--- config.mk ---
export PLATFORM = asap7
export DESIGN_NAME = vliw_fetch_pc_flat
export DESIGN_NICKNAME = d
export VERILOG_FILES = /design/src/rtl/vliw_fetch_pc_pkg.sv /design/src/rtl/vliw_fetch_pc_if.sv /design/src/rtl/vliw_fetch_pc_redirect_arbiter.sv /design/src/rtl/vliw_fetch_pc.sv /design/src/flat_wrapper.sv
export SDC_FILE = /design/constraint.sdc
export NUM_CORES = 1
export LEC_CHECK = 0
export ABC_AREA = 0
export BUFFER_PORTS_ARGS = -buffer_cell BUFx2_ASAP7_75t_R
export CAP_MARGIN = 20
export CELL_PAD_IN_SITES_DETAIL_PLACEMENT = 0
export CELL_PAD_IN_SITES_GLOBAL_PLACEMENT = 1
export CORE_AREA = 0.5 0.5 12.3 13.6
export CORNER = TC
export CTS_BUF_LIST = BUFx4_ASAP7_75t_R BUFx8_ASAP7_75t_R
export DETAILED_ROUTE_END_ITERATION = 16
export DIE_AREA = 0 0 12.8 14.1
export HOLD_SLACK_MARGIN = 12.0
export PLACE_DENSITY_LB_ADDON = 0.1
export SLEW_MARGIN = 20
export SYNTH_ARGS = -nofsm -noshare
export SYNTH_HDL_FRONTEND = slang
export SYNTH_SLANG_ARGS = --single-unit
--- constraint.sdc ---
# times in ps, capacitances in fF
create_clock -name clk -period 350 [get_ports clk]
set_input_delay 35 -clock clk [delete_from_list [all_inputs] [get_ports clk]]
set_output_delay 35 -clock clk [all_outputs]
set_load 2 [all_outputs]
--- src/rtl/vliw_fetch_pc_pkg.sv ---
// vliw_pkg: shared bundle geometry helpers, address type and redirect source encoding
//   No ports. BUNDLE_BYTES/ALIGN_BITS derivations, addr_t, trap source code.
package vliw_pkg;
   localparam int ADDR_W_DEF = 32;
   typedef logic [ADDR_W_DEF-1:0] addr_t;
   function automatic int bundle_bytes(int lanes, int inst_bytes);
      return lanes * inst_bytes;
   endfunction
   function automatic int align_bits(int lanes, int inst_bytes);
      return $clog2(lanes * inst_bytes);
   endfunction
   // The trap is encoded one past the last branch lane.
   function automatic int trap_src(int n_br);
      return n_br;
   endfunction
endpackage

--- src/rtl/vliw_fetch_pc_if.sv ---
// vliw_fetch_pc_if: redirect/stall inputs and fetch outputs of the bundle PC
//   master: drives stall, br_taken, br_target, trap, trap_vec; observes pc, squash, misalign, redirect_src
//   slave:  the PC block, the opposite directions
interface vliw_fetch_pc_if #(
   parameter int ADDR_W = 32,
   parameter int N_BR   = 4
);
   logic                           stall;
   logic [N_BR-1:0]                br_taken;
   logic [N_BR-1:0][ADDR_W-1:0]    br_target;
   logic                           trap;
   logic [ADDR_W-1:0]              trap_vec;
   logic [ADDR_W-1:0]              pc;
   logic                           squash;
   logic                           misalign;
   logic [$clog2(N_BR+1)-1:0]      redirect_src;
   modport master (
      output stall, br_taken, br_target, trap, trap_vec,
      input  pc, squash, misalign, redirect_src
   );
   modport slave (
      input  stall, br_taken, br_target, trap, trap_vec,
      output pc, squash, misalign, redirect_src
   );
endinterface

--- src/rtl/vliw_fetch_pc_redirect_arbiter.sv ---
// redirect_arbiter: picks one redirect per cycle, trap over lowest-index taken branch lane
//   in:  br_taken, br_target, trap, trap_vec
//   out: redir_valid, redir_target, redir_src
module redirect_arbiter
   import vliw_pkg::*;
#(
   parameter int ADDR_W = 32,
   parameter int N_BR   = 4,
   localparam int SRC_W = $clog2(N_BR+1)
) (
   input  logic [N_BR-1:0]             br_taken,
   input  logic [N_BR-1:0][ADDR_W-1:0] br_target,
   input  logic                        trap,
   input  logic [ADDR_W-1:0]           trap_vec,
   output logic                        redir_valid,
   output logic [ADDR_W-1:0]           redir_target,
   output logic [SRC_W-1:0]            redir_src
);
   always_comb begin
      redir_valid  = trap | (|br_taken);
      redir_target = trap_vec;
      redir_src    = SRC_W'(trap_src(N_BR));
      // Scanning downward lets the lowest taken lane overwrite the rest.
      if (!trap)
         for (int i = N_BR - 1; i >= 0; i--)
            if (br_taken[i]) begin
               redir_target = br_target[i];
               redir_src    = SRC_W'(i);
            end
   end
endmodule

--- src/rtl/vliw_fetch_pc.sv ---
// vliw_fetch_pc: bundle program counter with redirect arbitration, alignment and squash window
//   clk, rst_n (async active-low)
//   bus (slave): stall, br_taken, br_target, trap, trap_vec in; pc, squash, misalign, redirect_src out
module vliw_fetch_pc
   import vliw_pkg::*;
#(
   parameter int              ADDR_W        = 32,
   parameter int              LANES         = 4,
   parameter int              INST_BYTES    = 4,
   parameter int              N_BR          = 4,
   parameter logic [ADDR_W-1:0] RESET_VEC   = ADDR_W'(32'h0000_0004),
   parameter int              SQUASH_CYCLES = 2
) (
   input logic             clk,
   input logic             rst_n,
   vliw_fetch_pc_if.slave  bus
);
   localparam int BB    = bundle_bytes(LANES, INST_BYTES);
   localparam int AB    = align_bits(LANES, INST_BYTES);
   localparam int CNT_W = $clog2(SQUASH_CYCLES + 1);
   localparam int SRC_W = $clog2(N_BR + 1);
   localparam logic [ADDR_W-1:0] LOW_MASK = ADDR_W'((64'd1 << AB) - 64'd1);
   logic              redir_valid;
   logic [ADDR_W-1:0] redir_target;
   logic [SRC_W-1:0]  redir_src;
   logic [ADDR_W-1:0] pc;
   logic [CNT_W-1:0]  cnt;
   logic              misalign;
   logic [SRC_W-1:0]  src;
   redirect_arbiter #(.ADDR_W(ADDR_W), .N_BR(N_BR)) u_arb (
      .br_taken     (bus.br_taken),
      .br_target    (bus.br_target),
      .trap         (bus.trap),
      .trap_vec     (bus.trap_vec),
      .redir_valid  (redir_valid),
      .redir_target (redir_target),
      .redir_src    (redir_src)
   );
   // The reset vector is loaded as configured; redirect targets are the ones forced onto bundle boundaries.
   always_ff @(posedge clk or negedge rst_n)
      if (!rst_n) begin
         pc       <= RESET_VEC;
         cnt      <= '0;
         misalign <= 1'b0;
         src      <= '0;
      end else if (redir_valid) begin
         pc       <= redir_target & ~LOW_MASK;
         misalign <= |(redir_target & LOW_MASK);
         src      <= redir_src;
         cnt      <= CNT_W'(SQUASH_CYCLES);
      end else begin
         misalign <= 1'b0;
         if (!bus.stall) begin
            pc  <= pc + ADDR_W'(BB);
            cnt <= cnt - CNT_W'(cnt != '0);
         end
      end
   assign bus.pc           = pc;
   assign bus.squash       = cnt != '0;
   assign bus.misalign     = misalign;
   assign bus.redirect_src = src;
endmodule

--- src/flat_wrapper.sv ---
// flat-port wrapper written by rule: the top's interface ports become plain ports
module vliw_fetch_pc_flat import vliw_pkg::*;
#(
   parameter int              ADDR_W        = 32,
   parameter int              LANES         = 4,
   parameter int              INST_BYTES    = 4,
   parameter int              N_BR          = 4,
   parameter logic [ADDR_W-1:0] RESET_VEC   = ADDR_W'(32'h0000_0004),
   parameter int              SQUASH_CYCLES = 2
)
  (clk, rst_n, bus_stall, bus_br_taken, bus_br_target, bus_trap, bus_trap_vec, bus_pc, bus_squash, bus_misalign, bus_redirect_src);
  vliw_fetch_pc_if #(.ADDR_W(ADDR_W), .N_BR(N_BR)) bus_i ();
  input logic clk;
  input logic rst_n;
  input wire logic [$bits(bus_i.stall)-1:0] bus_stall;
  input wire logic [$bits(bus_i.br_taken)-1:0] bus_br_taken;
  input wire logic [$bits(bus_i.br_target)-1:0] bus_br_target;
  input wire logic [$bits(bus_i.trap)-1:0] bus_trap;
  input wire logic [$bits(bus_i.trap_vec)-1:0] bus_trap_vec;
  output wire logic [$bits(bus_i.pc)-1:0] bus_pc;
  output wire logic [$bits(bus_i.squash)-1:0] bus_squash;
  output wire logic [$bits(bus_i.misalign)-1:0] bus_misalign;
  output wire logic [$bits(bus_i.redirect_src)-1:0] bus_redirect_src;
  assign bus_i.stall = bus_stall;
  assign bus_i.br_taken = bus_br_taken;
  assign bus_i.br_target = bus_br_target;
  assign bus_i.trap = bus_trap;
  assign bus_i.trap_vec = bus_trap_vec;
  assign bus_pc = bus_i.pc;
  assign bus_squash = bus_i.squash;
  assign bus_misalign = bus_i.misalign;
  assign bus_redirect_src = bus_i.redirect_src;
  vliw_fetch_pc #(.ADDR_W(ADDR_W), .LANES(LANES), .INST_BYTES(INST_BYTES), .N_BR(N_BR), .RESET_VEC(RESET_VEC), .SQUASH_CYCLES(SQUASH_CYCLES)) u_core (.clk(clk), .rst_n(rst_n), .bus(bus_i));
endmodule
======== Yosys cells after proc, flatten, opt, wreduce, memory -nomap -nowiden ========
Cells that the tools add are included.
word-level totals
  register bits after elaboration ......... 38
  bits of input ports ..................... 168
  logic and storage cells ................. 26
cells by class
  add/sub/neg operators ................... 2
  eq/ne operators ......................... 1
  muxes and demuxes ....................... 15
  bitwise gates (word level) .............. 1
  reductions and logical operators ........ 3
operators with widths
  cell                     count
  $mux W32                 7
  $add A32 B5 Y32 const B  1
  $mux W3                  5
  $reduce_or A4 Y1         2
  $mux W2                  2
  $ne A2 B1 Y1 const B     1
  $reduce_bool A2 Y1       1
  $sub A2 B1 Y2            1
  $mux W1                  1
  $or A1 B1 Y1             1

======== Depth between registers and ports, before layout ========
Gate-level depths: netlist of the first run.
  depth after elaboration ................. 7
  gate-level depth with buffers ........... 8
  mapped depth without buffers ............ 5

======== Modules after synthesis ========
Synthesis of the first run repeated with hierarchy kept, for this count alone.
second synthesis, totals
  cells, all modules ...................... 582
  area, all modules ....................... 65.610 um^2
modules (own cells, without submodules)
  module            instances  cells an instance  area each (um^2)
  vliw_fetch_pc     1          244                33.592
  redirect_arbiter  1          338                32.018

======== Worst setup path after synthesis of the first run ========
OpenSTA, ideal clock, no wires.
  path type ............................... reg2reg
  from .................................... register u_core.pc[10], in the netlist u_core.bus.pc[10]
  to ...................................... register u_core.pc[22], in the netlist u_core.bus.pc[22]
  setup time .............................. 27.4 ps
  arrival ................................. 281.6 ps
  required time ........................... 322.6 ps
  setup slack ............................. 41.0 ps
  stages on the path, launching flop included .. 7
  cells stage by stage .................... DFFASRHQNx1 > OR5x1 > OR2x2 > BUFx2 > OR4x1 > OA211x2 > OAI22x1
on the way
  longest elaborated chain between the ends .. 3
ends and longest elaborated chain
  item                      line                 RTL
  start: declaration        vliw_fetch_pc.sv:26  logic [ADDR_W-1:0] pc;
  start signal: assignment  vliw_fetch_pc.sv:47  pc <= redir_target & ~LOW_MASK;
  start signal: assignment  vliw_fetch_pc.sv:54  pc <= pc + ADDR_W'(BB);
  $add A32 B5 Y32           vliw_fetch_pc.sv:54
  $mux W32                  vliw_fetch_pc.sv:53  if (!bus.stall) begin
  $mux W32                  vliw_fetch_pc.sv:46  end else if (redir_valid) begin
No other way between the ends. The select of a mux whose other input is x is not followed.
A chain may end at the register's enable or synchronous reset.

======== Worst setup path after layout of the first run ========
  from .................................... register u_core.pc[14], in the netlist u_core.bus.pc[14]
  to ...................................... register u_core.pc[29], in the netlist u_core.bus.pc[29]
The elaborated chain is that of the path after synthesis.

==> impl_metrics.json, run 1 <==
{
  "p_leak_nw": 51.77,
  "slew-limit-headroom": 0.4363,
  "via_count_of_the_first_global_routing_pass": 5490,
  "clock_skew_ps": 2.792,
  "most-common-layout-cells": "BUFx2_ASAP7_75t_R (204), AO21x1_ASAP7_75t_R (47), INVx1_ASAP7_75t_R (41), DFFASRHQNx1_ASAP7_75t_R (35), TIEHIx1_ASAP7_75t_R (35)",
  "drc": 0,
  "fp.dieArea_sq_um": 180.5,
  "detailed_place_hpwl_mm": 1.443,
  "fill_cells": 896,
  "timing.fmax_mhz": 3174,
  "period_utilisation_layout": 0.9002,
  "finish.net_count": 839,
  "overflow": 0,
  "vdd_ir_max_mv": 1.440,
  "result_of_the_run": "finished, final reports clean",
  "die_h_um": 14.10,
  "grt_max_degree": 36,
  "synthDistinctLibCells": 35,
  "crit_path_max_fanout": 9,
  "postLayoutSetupSlackWorst_ps": 34.93,
  "worstSetupEndpointType": "flop",
  "postLayoutCoreUtil": 0.4826,
  "number_of_port_buffers": 201,
  "pwr_cell_area_nw_per_um2": 5128,
  "diodes": 0,
  "timing.critical_path.slowest_cell_delay_ps": 77,
  "worst-endpoint-required_ps": 402,
  "layout-area-overhead-vs-synth_pct": 36.90,
  "drt_iter0_markers": 110,
  "cp_data_arrival_time_ps": 367,
  "worst_pin_slew_ps": 180.4,
  "fp-row-count": 48,
  "report.final.hold_viol_count": 0,
  "route.vias.total": 5567,
  "total_track_usage": 0.1202,
  "routed_wire_length_per_instance_um": 2.319,
  "pin_count": 205,
  "ctsHtreeMaxLevel": 2,
  "unrepaired_setup_endpoints_after_global_routing": "false",
  "numCtsBuffers": 5,
  "max-clock-path-buffers": 2,
  "placeableCoreArea_sq_um": 151.9,
  "cap_viol_max_count": 0,
  "synth_cells": 435,
  "part_of_the_yosys_area_used_for_sequential_elements": 0.2478,
  "final_antenna_net_count": 0,
  "place_congestion": 0.5950,
  "crit_path_start_kind": "flop",
  "finish.instance_area_sq_um": 73.29,
  "post_route_cells_drive_above_1_share": 0.4970,
  "clk_pin_slew_worst_paths_ps": 23,
  "dpl_worst_slack_ps": 25.80,
  "hold_ws_ps": 14.24,
  "first_pass_grt_wire_length_mm": 2.688,
  "register_bit_count_reported_by_yosys": 35,
  "die_width_um": 12.80,
  "timing.critical_path.cells": "OR4x1, OR3x1, OR5x1, OA211x2, OA22x2",
  "postSynthAreaPerCell_sq_um": 0.1231,
  "hold_path.class": "input pin to flop",
  "post_drt_via_cell_ratio": 7.249,
  "path_class": "flop to flop",
  "final.min_clock_period_ps": 315.1,
  "timing_max_transition_violations_final": 0,
  "detail_route.wirelength_mm": 1.781,
  "crit_path_top_delay_cell": "DFFASRHQNx1_ASAP7_75t_R",
  "num_clock_sinks": 35,
  "mostFrequentLayoutCell": "BUFx2_ASAP7_75t_R",
  "clock_tree.root_cell": "BUFx4_ASAP7_75t_R",
  "worst_skew_pair.late_latency_ps": 56,
  "tritoncts": "done",
  "timing.setup.tns_ps": 0,
  "post_dp_cell_area_sq_um": 72.13,
  "report.final.setup_viol": 0,
  "detail_route.first_pass.iterations": 4,
  "post-cts-setup-buffers": 0,
  "synthesis.yosys.warnings": 1,
  "post_synth_instance_area_sq_um": 53.54,
  "start_util": 0.3525
}
[cells by family (layout without fill, tap and decap cells)]
group / count (synthesis) / after routing / share of synthesized area
AOI/OAI and AO/OA: 192 / 192 / 0.4414
and+or+nand+nor: 126 / 126 / 0.2181
buffers and inverters: 79 / 280 / 0.08796
DFF: 35 / 35 / 0.2478
other: 2 / 38 / 0.001634
xor gates and xnor gates: 1 / 1 / 0.002996
[layout make-up]
class                   instances  area (sq um)  area share
tie cells                      38         1.662     0.02268
well taps                      96         2.799     0.03819
repair buffers                231         17.35      0.2367
clock inverters                 1       0.08748    0.001194
multi-input cells             319         35.47      0.4840
clock buffers                   7        0.8602     0.01174
flip-flops and latches         35         13.27      0.1810
inverters                      41         1.793     0.02447
[synthesized netlist by cell type (all sizes together)]
cell       number  area share
AND2           23       0.038
AND3           19       0.031
AND4            1      0.0019
AO21           47       0.077
AO22           15       0.037
AO221          15       0.041
AO31            6       0.026
AO32            4      0.0087
AOI21           9       0.020
AOI211          6       0.020
AOI22          11       0.030
AOI221          4       0.015
BUF            38       0.054
DFFASRHQN      35        0.25
INV            41       0.033
NAND2          17       0.028
NOR2           10       0.016
NOR3            2      0.0060
OA21           31       0.059
OA211          13       0.028
OA22            7       0.019
OA222           1      0.0033
OA31            3       0.012
OAI21          16       0.035
OAI22           4       0.011
OR2            10       0.016
OR3            19       0.031
OR4            16       0.031
OR5             9       0.020
TIEHI           1     0.00082
TIELO           1     0.00082
XNOR2           1      0.0030
[per-stage QoR]
stage / std cells / total power, mW
floorplan: 471 / 0.2207
global placement: 757 / 0.2873
detailed placement: 757 / 0.2881
CTS: 768 / 0.3770
global route: 768 / 0.3893
finish: 768 / 0.3758
[critical path, delay by kind of cell (launching register included)]
kind             cells  cell delay (ps)
flip-flops           1               77
AO/OA/AOI/OAI        2               66
AND/OR/NAND/NOR      3              165
[final timing paths]
kind                       slack [ps]         startpoint                          to  depth (start not counted)
max                                35  u_core.bus.pc[14]           u_core.bus.pc[29]                          5
min                                14  bus_br_target[10]           u_core.bus.pc[10]                          4
max reg2reg                        35  u_core.bus.pc[14]           u_core.bus.pc[29]                          5
min reg2reg                        60   u_core.bus.pc[2]            u_core.bus.pc[2]                          1
max in group asynchronous         245              rst_n            u_core.bus.pc[2]                          2
min in group asynchronous          16              rst_n  u_core.bus.redirect_src[0]                          2
[state kept, by name, indices dropped and copies added, names as in the netlist]
register,count
u_core.bus.misalign,1
u_core.bus.pc,29
u_core.bus.redirect_src,3
u_core.cnt,2
[metal layers]
| metal | part of all wire | vias up | wire length [um] | track usage |
|---|---|---|---|---|
| M7 | 0 | - | 0 | 0 |
| M6 | 0 | 0 | 0 | 0 |
| M5 | 0.044 | 0 | 79 | 0.03737 |
| M4 | 0.11 | 118 | 195 | 0.04422 |
| M3 | 0.47 | 437 | 841 | 0.2368 |
| M2 | 0.37 | 2948 | 664 | 0.2679 |
| M1 | - | 2064 | - | - |
[repair_timing]
action                                 4_1_cts  5_1_grt
hold buffers                                 3        0
gates resized for setup                      0        0
setup endpoints to repair                    0        0
endpoints found under the hold margin       36        0
[power breakdown]
part / internal (mW) / switching, mW
registers: 0.105 / 0.0117
logic: 0.0870 / 0.0827
clock network: 0.0462 / 0.0436
No activity file was read; power rests on OpenSTA's default activity.
==> run 2, diff against run 1 <==
--- a/config.mk
+++ b/config.mk
@@ -12,9 +12,9 @@
 export CELL_PAD_IN_SITES_GLOBAL_PLACEMENT = 1
 export CORE_AREA = 0.5 0.5 12.3 13.6
 export CORNER = TC
-export CTS_BUF_LIST = BUFx4_ASAP7_75t_R BUFx8_ASAP7_75t_R
 export DETAILED_ROUTE_END_ITERATION = 16
 export DIE_AREA = 0 0 12.8 14.1
+export GPL_TIMING_DRIVEN = 0
 export HOLD_SLACK_MARGIN = 12.0
 export PLACE_DENSITY_LB_ADDON = 0.1
 export SLEW_MARGIN = 20
==> run 2 against run 1 <==
Against the previous run:
- via count decreased by 0.97%
- combinational power decreased by 5%
- hold slack got worse by 0.86 ps
- clock power decreased by 5.6%
- sequential power increased by 3%
- cell count increased by 1.0%
- fmax decreased by 7.0%
- critical path type unchanged
- core utilization increased by 0.086 points
- global-route usage increased by 0.073 points
- non-clock buffer count increased by 8
- design area increased by 0.18%
- flip-flop and latch count unchanged
==> impl_metrics.json, run 2 (same netlist as run 1, synthesis figures left out) <==
{
  "result_of_the_run": "finished, final reports clean",
  "detailed_place_hpwl_mm": 1.509,
  "fp-row-count": 48,
  "registers.top_by_ff_count": "u_core.bus.pc",
  "clock_tree.root_cell": "BUFx4_ASAP7_75t_R",
  "worstSetupEndpointType": "flop",
  "post-cts-setup-buffers": 0,
  "placeableCoreArea_sq_um": 151.9,
  "mostFrequentLayoutCell": "BUFx2_ASAP7_75t_R",
  "via_count_of_the_first_global_routing_pass": 5439,
  "cap_viol_max_count": 0,
  "drt_iter0_markers": 105,
  "tritoncts": "done",
  "grt_max_degree": 36,
  "post_route_cells_drive_above_1_share": 0.5029,
  "timing.fmax_mhz": 2953,
  "detail_route.first_pass.iterations": 4,
  "postLayoutSetupSlackWorst_ps": 11.37,
  "numCtsBuffers": 5,
  "clock_skew_ps": 3.210,
  "path_class": "flop to flop",
  "slew-limit-headroom": 0.4639,
  "reg2regPathDepth": 6,
  "fp.dieArea_sq_um": 180.5,
  "timing.setup.tns_ps": 0,
  "detail_route.wirelength_mm": 1.800,
  "drc": 0,
  "unrepaired_setup_endpoints_after_global_routing": "false",
  "post_drt_via_cell_ratio": 7.104,
  "overflow": 0,
  "diodes": 0,
  "timing_max_transition_violations_final": 0,
  "regToRegSetupSlack_ps": 11,
  "route.vias.total": 5513,
  "hold_path_cells": 4,
  "place_congestion": 0.5642,
  "first_pass_grt_wire_length_mm": 2.680,
  "finish.net_count": 847,
  "ctsHtreeMaxLevel": 2,
  "flip_flop_count_of_the_largest_register_after_layout": 29,
  "clk_pin_slew_worst_paths_ps": 21,
  "finish.instance_area_sq_um": 73.42,
  "total_track_usage": 0.1209,
  "report.final.hold_viol_count": 0,
  "crit_path_start_kind": "flop",
  "num_clock_sinks": 35,
  "place.detailed.instances": 766,
  "worst_pin_slew_ps": 171.5,
  "report.final.setup_viol": 0,
  "worst-endpoint-required_ps": 402,
  "final.min_clock_period_ps": 338.6,
  "post_layout_nonfiller_instances": 776,
  "max-clock-path-buffers": 2,
  "routed_wire_length_per_instance_um": 2.320,
  "most-common-layout-cells": "BUFx2_ASAP7_75t_R (237), AO21x1_ASAP7_75t_R (47), INVx1_ASAP7_75t_R (41), DFFASRHQNx1_ASAP7_75t_R (35), TIEHIx1_ASAP7_75t_R (35)",
  "cp_data_arrival_time_ps": 391,
  "post_dp_cell_area_sq_um": 72.42,
  "die_h_um": 14.10,
  "design_power_total_uw": 367.5,
  "pwr_cell_area_nw_per_um2": 5005,
  "crit_path_max_fanout": 9,
  "start_util": 0.3525,
  "layout-area-overhead-vs-synth_pct": 37.15,
  "dpl_worst_slack_ps": 17.84,
  "final_antenna_net_count": 0,
  "vdd_ir_max_mv": 1.674,
  "number_of_port_buffers": 199,
  "period_utilisation_layout": 0.9675,
  "die_width_um": 12.80,
  "pin_count": 205,
  "p_leak_nw": 51.76,
  "hold_path.class": "input pin to flop",
  "worst_skew_pair.late_latency_ps": 56
}
==> run 2: cell type report <==
type                    instances  area (sq um)
multi-input cells             319         35.47
clock buffers                   8        0.8602
tie cells                      38         1.662
fillers                       915         78.44
flip-flops and latches         35         13.27
repair buffers                201         14.65
inverters                      41         1.793
plain buffers                  38         2.916
well taps                      96         2.799
==> run 2: critical path, stage by stage, from the launching register on <==
cell and delay [ps]:
DFFASRHQNx1_ASAP7_75t_R 86, OR5x1_ASAP7_75t_R 66, OR3x1_ASAP7_75t_R 38, BUFx6f_ASAP7_75t_R 23, OR5x1_ASAP7_75t_R 51, OA211x2_ASAP7_75t_R 42
OA22x2_ASAP7_75t_R 27
==> run 2: per-layer routing <==
metal,global-route usage,vias to the layer above,wire length [um],part of all wire
M7,0,-,0,0
M6,0,0,0,0
M5,0.03456,0,77,0.043
M4,0.04889,109,216,0.12
M3,0.2521,454,880,0.49
M2,0.2514,2870,625,0.35
M1,-,2080,-,-
==> run 2: stage by stage <==
step             util  hold WS (ps)
3_3_place_gp   0.4769         59.89
3_5_place_dp   0.4769         59.57
2_1_floorplan       -         8.332
6_report       0.4835         13.38
5_1_grt        0.4835         12.95
4_1_cts        0.4835         13.48
==> run 2: where the power goes <==
| part | switching, mW | internal, mW |
|---|---|---|
| clock network | 0.0415 | 0.0433 |
| logic | 0.0782 | 0.0841 |
| registers | 0.0156 | 0.105 |
| total | 0.135 | 0.232 |
==> run 2: timing repair <==
action                                 in CTS  in global routing
resized for setup                           0                  0
setup endpoints to repair                   0                  0
hold buffers                                2                  0
endpoints found under the hold margin      24                  0
==> run 2: final timing paths <==
path,end,from
worst max-delay path,u_core.bus.pc[29],u_core.bus.pc[10]
worst min-delay path,u_core.bus.pc[7],bus_trap_vec[7]
worst max register to register,u_core.bus.pc[29],u_core.bus.pc[10]
worst min register to register,u_core.bus.pc[2],u_core.bus.pc[2]
max in group asynchronous,u_core.bus.pc[2],rst_n
min in group asynchronous,u_core.bus.redirect_src[0],rst_n
==> run 3, diff against run 2 <==
--- a/config.mk
+++ b/config.mk
@@ -5,15 +5,15 @@
 export SDC_FILE = /design/constraint.sdc
 export NUM_CORES = 1
 export LEC_CHECK = 0
-export ABC_AREA = 0
+export ABC_AREA = 1
 export BUFFER_PORTS_ARGS = -buffer_cell BUFx2_ASAP7_75t_R
 export CAP_MARGIN = 20
 export CELL_PAD_IN_SITES_DETAIL_PLACEMENT = 0
 export CELL_PAD_IN_SITES_GLOBAL_PLACEMENT = 1
-export CORE_AREA = 0.5 0.5 12.3 13.6
+export CORE_AREA = 0.5 0.5 12.8 14.2
 export CORNER = TC
 export DETAILED_ROUTE_END_ITERATION = 16
-export DIE_AREA = 0 0 12.8 14.1
+export DIE_AREA = 0 0 13.3 14.7
 export GPL_TIMING_DRIVEN = 0
 export HOLD_SLACK_MARGIN = 12.0
 export PLACE_DENSITY_LB_ADDON = 0.1
==> run 3 against run 2 <==
Against the previous run:
- core utilization barely moved
- die area rose by 8.3%
- sequential power barely moved
- sequential share of layout area fell by 1.5 points
- register-to-register slack improved by 40 ps
- non-clock buffer count fell by 5
- hold slack improved by 1.5 ps
- power rose by 3.6%
- fmax rose by 14%
- design area rose by 8.9%
- global-route usage fell by 0.53 points
==> impl_metrics.json, run 3 <==
{
  "synthDistinctLibCells": 39,
  "clock_power_share": 0.236,
  "critPathLaunch": "u_core.bus.pc[5]",
  "routed_wire_length_per_instance_um": 2.141,
  "worst_skew_pair.late_latency_ps": 58,
  "clock_skew_ps": 4.051,
  "cts-resized-gates": 0,
  "finish.instance_area_sq_um": 79.96,
  "report.final.hold_viol_count": 0,
  "power.net_switching_uw": 148.9,
  "first_pass_grt_wire_length_mm": 2.777,
  "combinationalPowerShare": 0.451,
  "synthesized_area_fraction_occupied_by_adder_cells": 0,
  "flip_flop_count_of_the_largest_register_after_layout": 29,
  "pwr_cell_area_nw_per_um2": 4762,
  "postSynthAreaPerCell_sq_um": 0.1170,
  "drt_iter0_markers": 60,
  "die_width_um": 13.30,
  "clock_tree.root_cell": "BUFx4_ASAP7_75t_R",
  "drc": 0,
  "detail_route.first_pass.iterations": 3,
  "layout-area-overhead-vs-synth_pct": 33.76,
  "power_frac_seq": 0.313,
  "path_class": "flop to flop",
  "worstSetupEndpointType": "flop",
  "synth_area_leader_cell": "DFFASRHQNx1_ASAP7_75t_R",
  "detailed_place_hpwl_mm": 1.585,
  "crit_path_top_delay_cell": "DFFASRHQNx1_ASAP7_75t_R",
  "post_drt_via_cell_ratio": 6.495,
  "cp_data_arrival_time_ps": 337,
  "slew-limit-headroom": 0.4738,
  "tritoncts": "done",
  "via_count_of_the_first_global_routing_pass": 5631,
  "finish.net_count": 925,
  "max-clock-path-buffers": 2,
  "numCtsBuffers": 5,
  "design_power_total_uw": 380.8,
  "post-synth-top-area-fraction": 0.2220,
  "p_leak_nw": 57.05,
  "clk_pin_slew_worst_paths_ps": 21,
  "start_util": 0.3612,
  "register_bit_count_reported_by_yosys": 35,
  "post-synth-top-count-cell": "NOR2x1_ASAP7_75t_R",
  "ys.flop_type": "DFFASRHQNx1_ASAP7_75t_R",
  "most-common-layout-cells": "BUFx2_ASAP7_75t_R (223), NOR2x1_ASAP7_75t_R (85), NAND2x1_ASAP7_75t_R (58), INVx1_ASAP7_75t_R (55), AOI21x1_ASAP7_75t_R (37)",
  "place_congestion": 0.5706,
  "ctsHtreeMaxLevel": 2,
  "worst_pin_slew_ps": 168.4,
  "p_int_uw": 231.8,
  "timing.fmax_mhz": 3354,
  "crit_path_max_fanout": 5,
  "placeableCoreArea_sq_um": 165.5,
  "final.min_clock_period_ps": 298.2,
  "synth_xor_area_frac": 0.005366,
  "vdd_ir_max_mv": 1.547,
  "crit_path_start_kind": "flop",
  "worst_r2r_startpoint": "u_core.bus.pc[5]",
  "ys_top_cells_by_area": "DFFASRHQNx1_ASAP7_75t_R (22%), NOR2x1_ASAP7_75t_R (12%), NAND2x1_ASAP7_75t_R (8.5%)",
  "r2r-end": "u_core.bus.pc[25]",
  "period_utilisation_layout": 0.8520,
  "post_route_cells_drive_above_1_share": 0.3937,
  "pin_count": 205,
  "fp.dieArea_sq_um": 195.5,
  "total_track_usage": 0.1156,
  "part_of_the_yosys_area_used_for_sequential_elements": 0.2220,
  "postLayoutCoreUtil": 0.4832,
  "cap_viol_max_count": 0,
  "fill_cells": 983,
  "hold_path.class": "input pin to flop",
  "worst_hold_path.endpoint": "u_core.bus.pc[8]",
  "diodes": 0,
  "yosys-top-cells-count": "NOR2x1_ASAP7_75t_R (85), NAND2x1_ASAP7_75t_R (58), INVx1_ASAP7_75t_R (55)",
  "asyncSetResetFlopFracSynth": 1.000,
  "grt_max_degree": 36,
  "mostFrequentLayoutCell": "BUFx2_ASAP7_75t_R",
  "multiInputGateArea_sq_um": 41.10,
  "post-cts-setup-buffers": 0,
  "final_antenna_net_count": 0,
  "post_layout_nonfiller_instances": 857,
  "overflow": 0,
  "timing.critical_path.slowest_cell_delay_ps": 72,
  "timing_max_transition_violations_final": 0,
  "critical-path-top-cell-by-count": "NOR2x1_ASAP7_75t_R",
  "synth_cells": 511,
  "reg2regPathDepth": 7,
  "synth_simple_gate_area_share": 0.3210,
  "report.final.setup_viol": 0,
  "hp-start": "bus_trap_vec[8]",
  "main_combinational_cell_family_by_area_after_synthesis": "compound AO/OA/AOI/OAI gates",
  "unrepaired_setup_endpoints_after_global_routing": "false",
  "die_h_um": 14.70,
  "fp-row-count": 50,
  "hold_path_cells": 5,
  "place.detailed.instances": 845,
  "post_synth_instance_area_sq_um": 59.78,
  "number_of_port_buffers": 198,
  "seqCellArea_sq_um": 13.27,
  "num_clock_sinks": 35,
  "synthesis.yosys.warnings": 1,
  "detail_route.wirelength_mm": 1.835,
  "sw_frac_of_total": 0.3910,
  "post_dp_cell_area_sq_um": 78.70,
  "synth_compound_area_frac": 0.3612,
  "timing.setup.tns_ps": 0,
  "timing.critical_path.cells": "NOR2x1, NAND2x2, NOR2x1, NAND2x1, OR2x2, AOI21x1, OAI21x1",
  "registers.top_by_ff_count": "u_core.bus.pc",
  "regToRegSetupSlack_ps": 52,
  "route.vias.total": 5566,
  "worst-endpoint-required_ps": 389,
  "result_of_the_run": "finished, final reports clean"
}
==> run 3: cell types whose count changed after synthesis, moves of 12 or more <==
cell,before,now
NAND2x1_ASAP7_75t_R,17,58
OAI21x1_ASAP7_75t_R,16,33
BUFx2_ASAP7_75t_R,34,20
INVx1_ASAP7_75t_R,41,55
OA211x2_ASAP7_75t_R,13,1
AO21x1_ASAP7_75t_R,47,29
OR4x1_ASAP7_75t_R,16,3
AND3x1_ASAP7_75t_R,19,5
AOI21x1_ASAP7_75t_R,9,37
NOR2x1_ASAP7_75t_R,10,85
==> run 3: area by class of cell <==
type / count / area share
plain buffers: 31 / 0.03428
clock buffers: 7 / 0.01112
inverters: 57 / 0.03228
multi-input cells: 386 / 0.5140
flip-flops and latches: 35 / 0.1659
well taps: 100 / 0.03647
tie cells: 38 / 0.02079
repair buffers: 203 / 0.1851
==> run 3: logic make-up after synthesis <==
family          Yosys count
xor+xnor                  2
simple gates            204
other cells               2
compound gates          180
buf+inv                  88
flops                    35
==> run 3: per-stage QoR <==
stage / setup WS (ps) / hold slack [ps]
after floorplan: 83.34 / 8.332
after global routing: 43.21 / 13.43
final: 51.81 / 14.86
after global placement: 53.17 / 58.67
after CTS: 52.31 / 13.00
after detailed placement: 48.03 / 59.21
==> run 3: how the worst max path moves through the flow <==
stage          depth (start not counted)                end  slack (ps)
2_1_floorplan                          7  u_core.bus.pc[16]          83
3_3_place_gp                           7  u_core.bus.pc[24]          53
3_5_place_dp                           7  u_core.bus.pc[24]          48
4_1_cts                                7  u_core.bus.pc[25]          52
5_1_grt                                7  u_core.bus.pc[25]          43
6_report                               7  u_core.bus.pc[25]          52
==> run 3: what timing repair did <==
item | in CTS | in global routing
setup endpoints to repair | 0 | 0
hold endpoints to repair | 28 | 1
hold buffers | 4 | 1
==> run 3: layer usage <==
metal  vias up  track usage  wire length (um)
M1        2190            -                 -
M3         359       0.2400               888
M6           0            0                 0
M2        2916       0.2384               671
M7           -            0                 0
M5           4      0.03133                77
M4          97      0.05292               197
==> run 3: worst max-delay path, delay by kind of cell, from the launching register on <==
family | cells | cell delay, ps
DFF | 1 | 72
and+or+nand+nor | 5 | 179
AOI/OAI and AO/OA | 2 | 28
==> run 3: power by group through the flow <==
stage / logic (mW) / registers, mW / clock network [mW]
final: 0.172 / 0.119 / 0.0899
after global routing: 0.181 / 0.120 / 0.0958
after CTS: 0.173 / 0.119 / 0.0919
after detailed placement: 0.172 / 0.122 / 0
after global placement: 0.170 / 0.122 / 0
after floorplan: 0.110 / 0.120 / 0
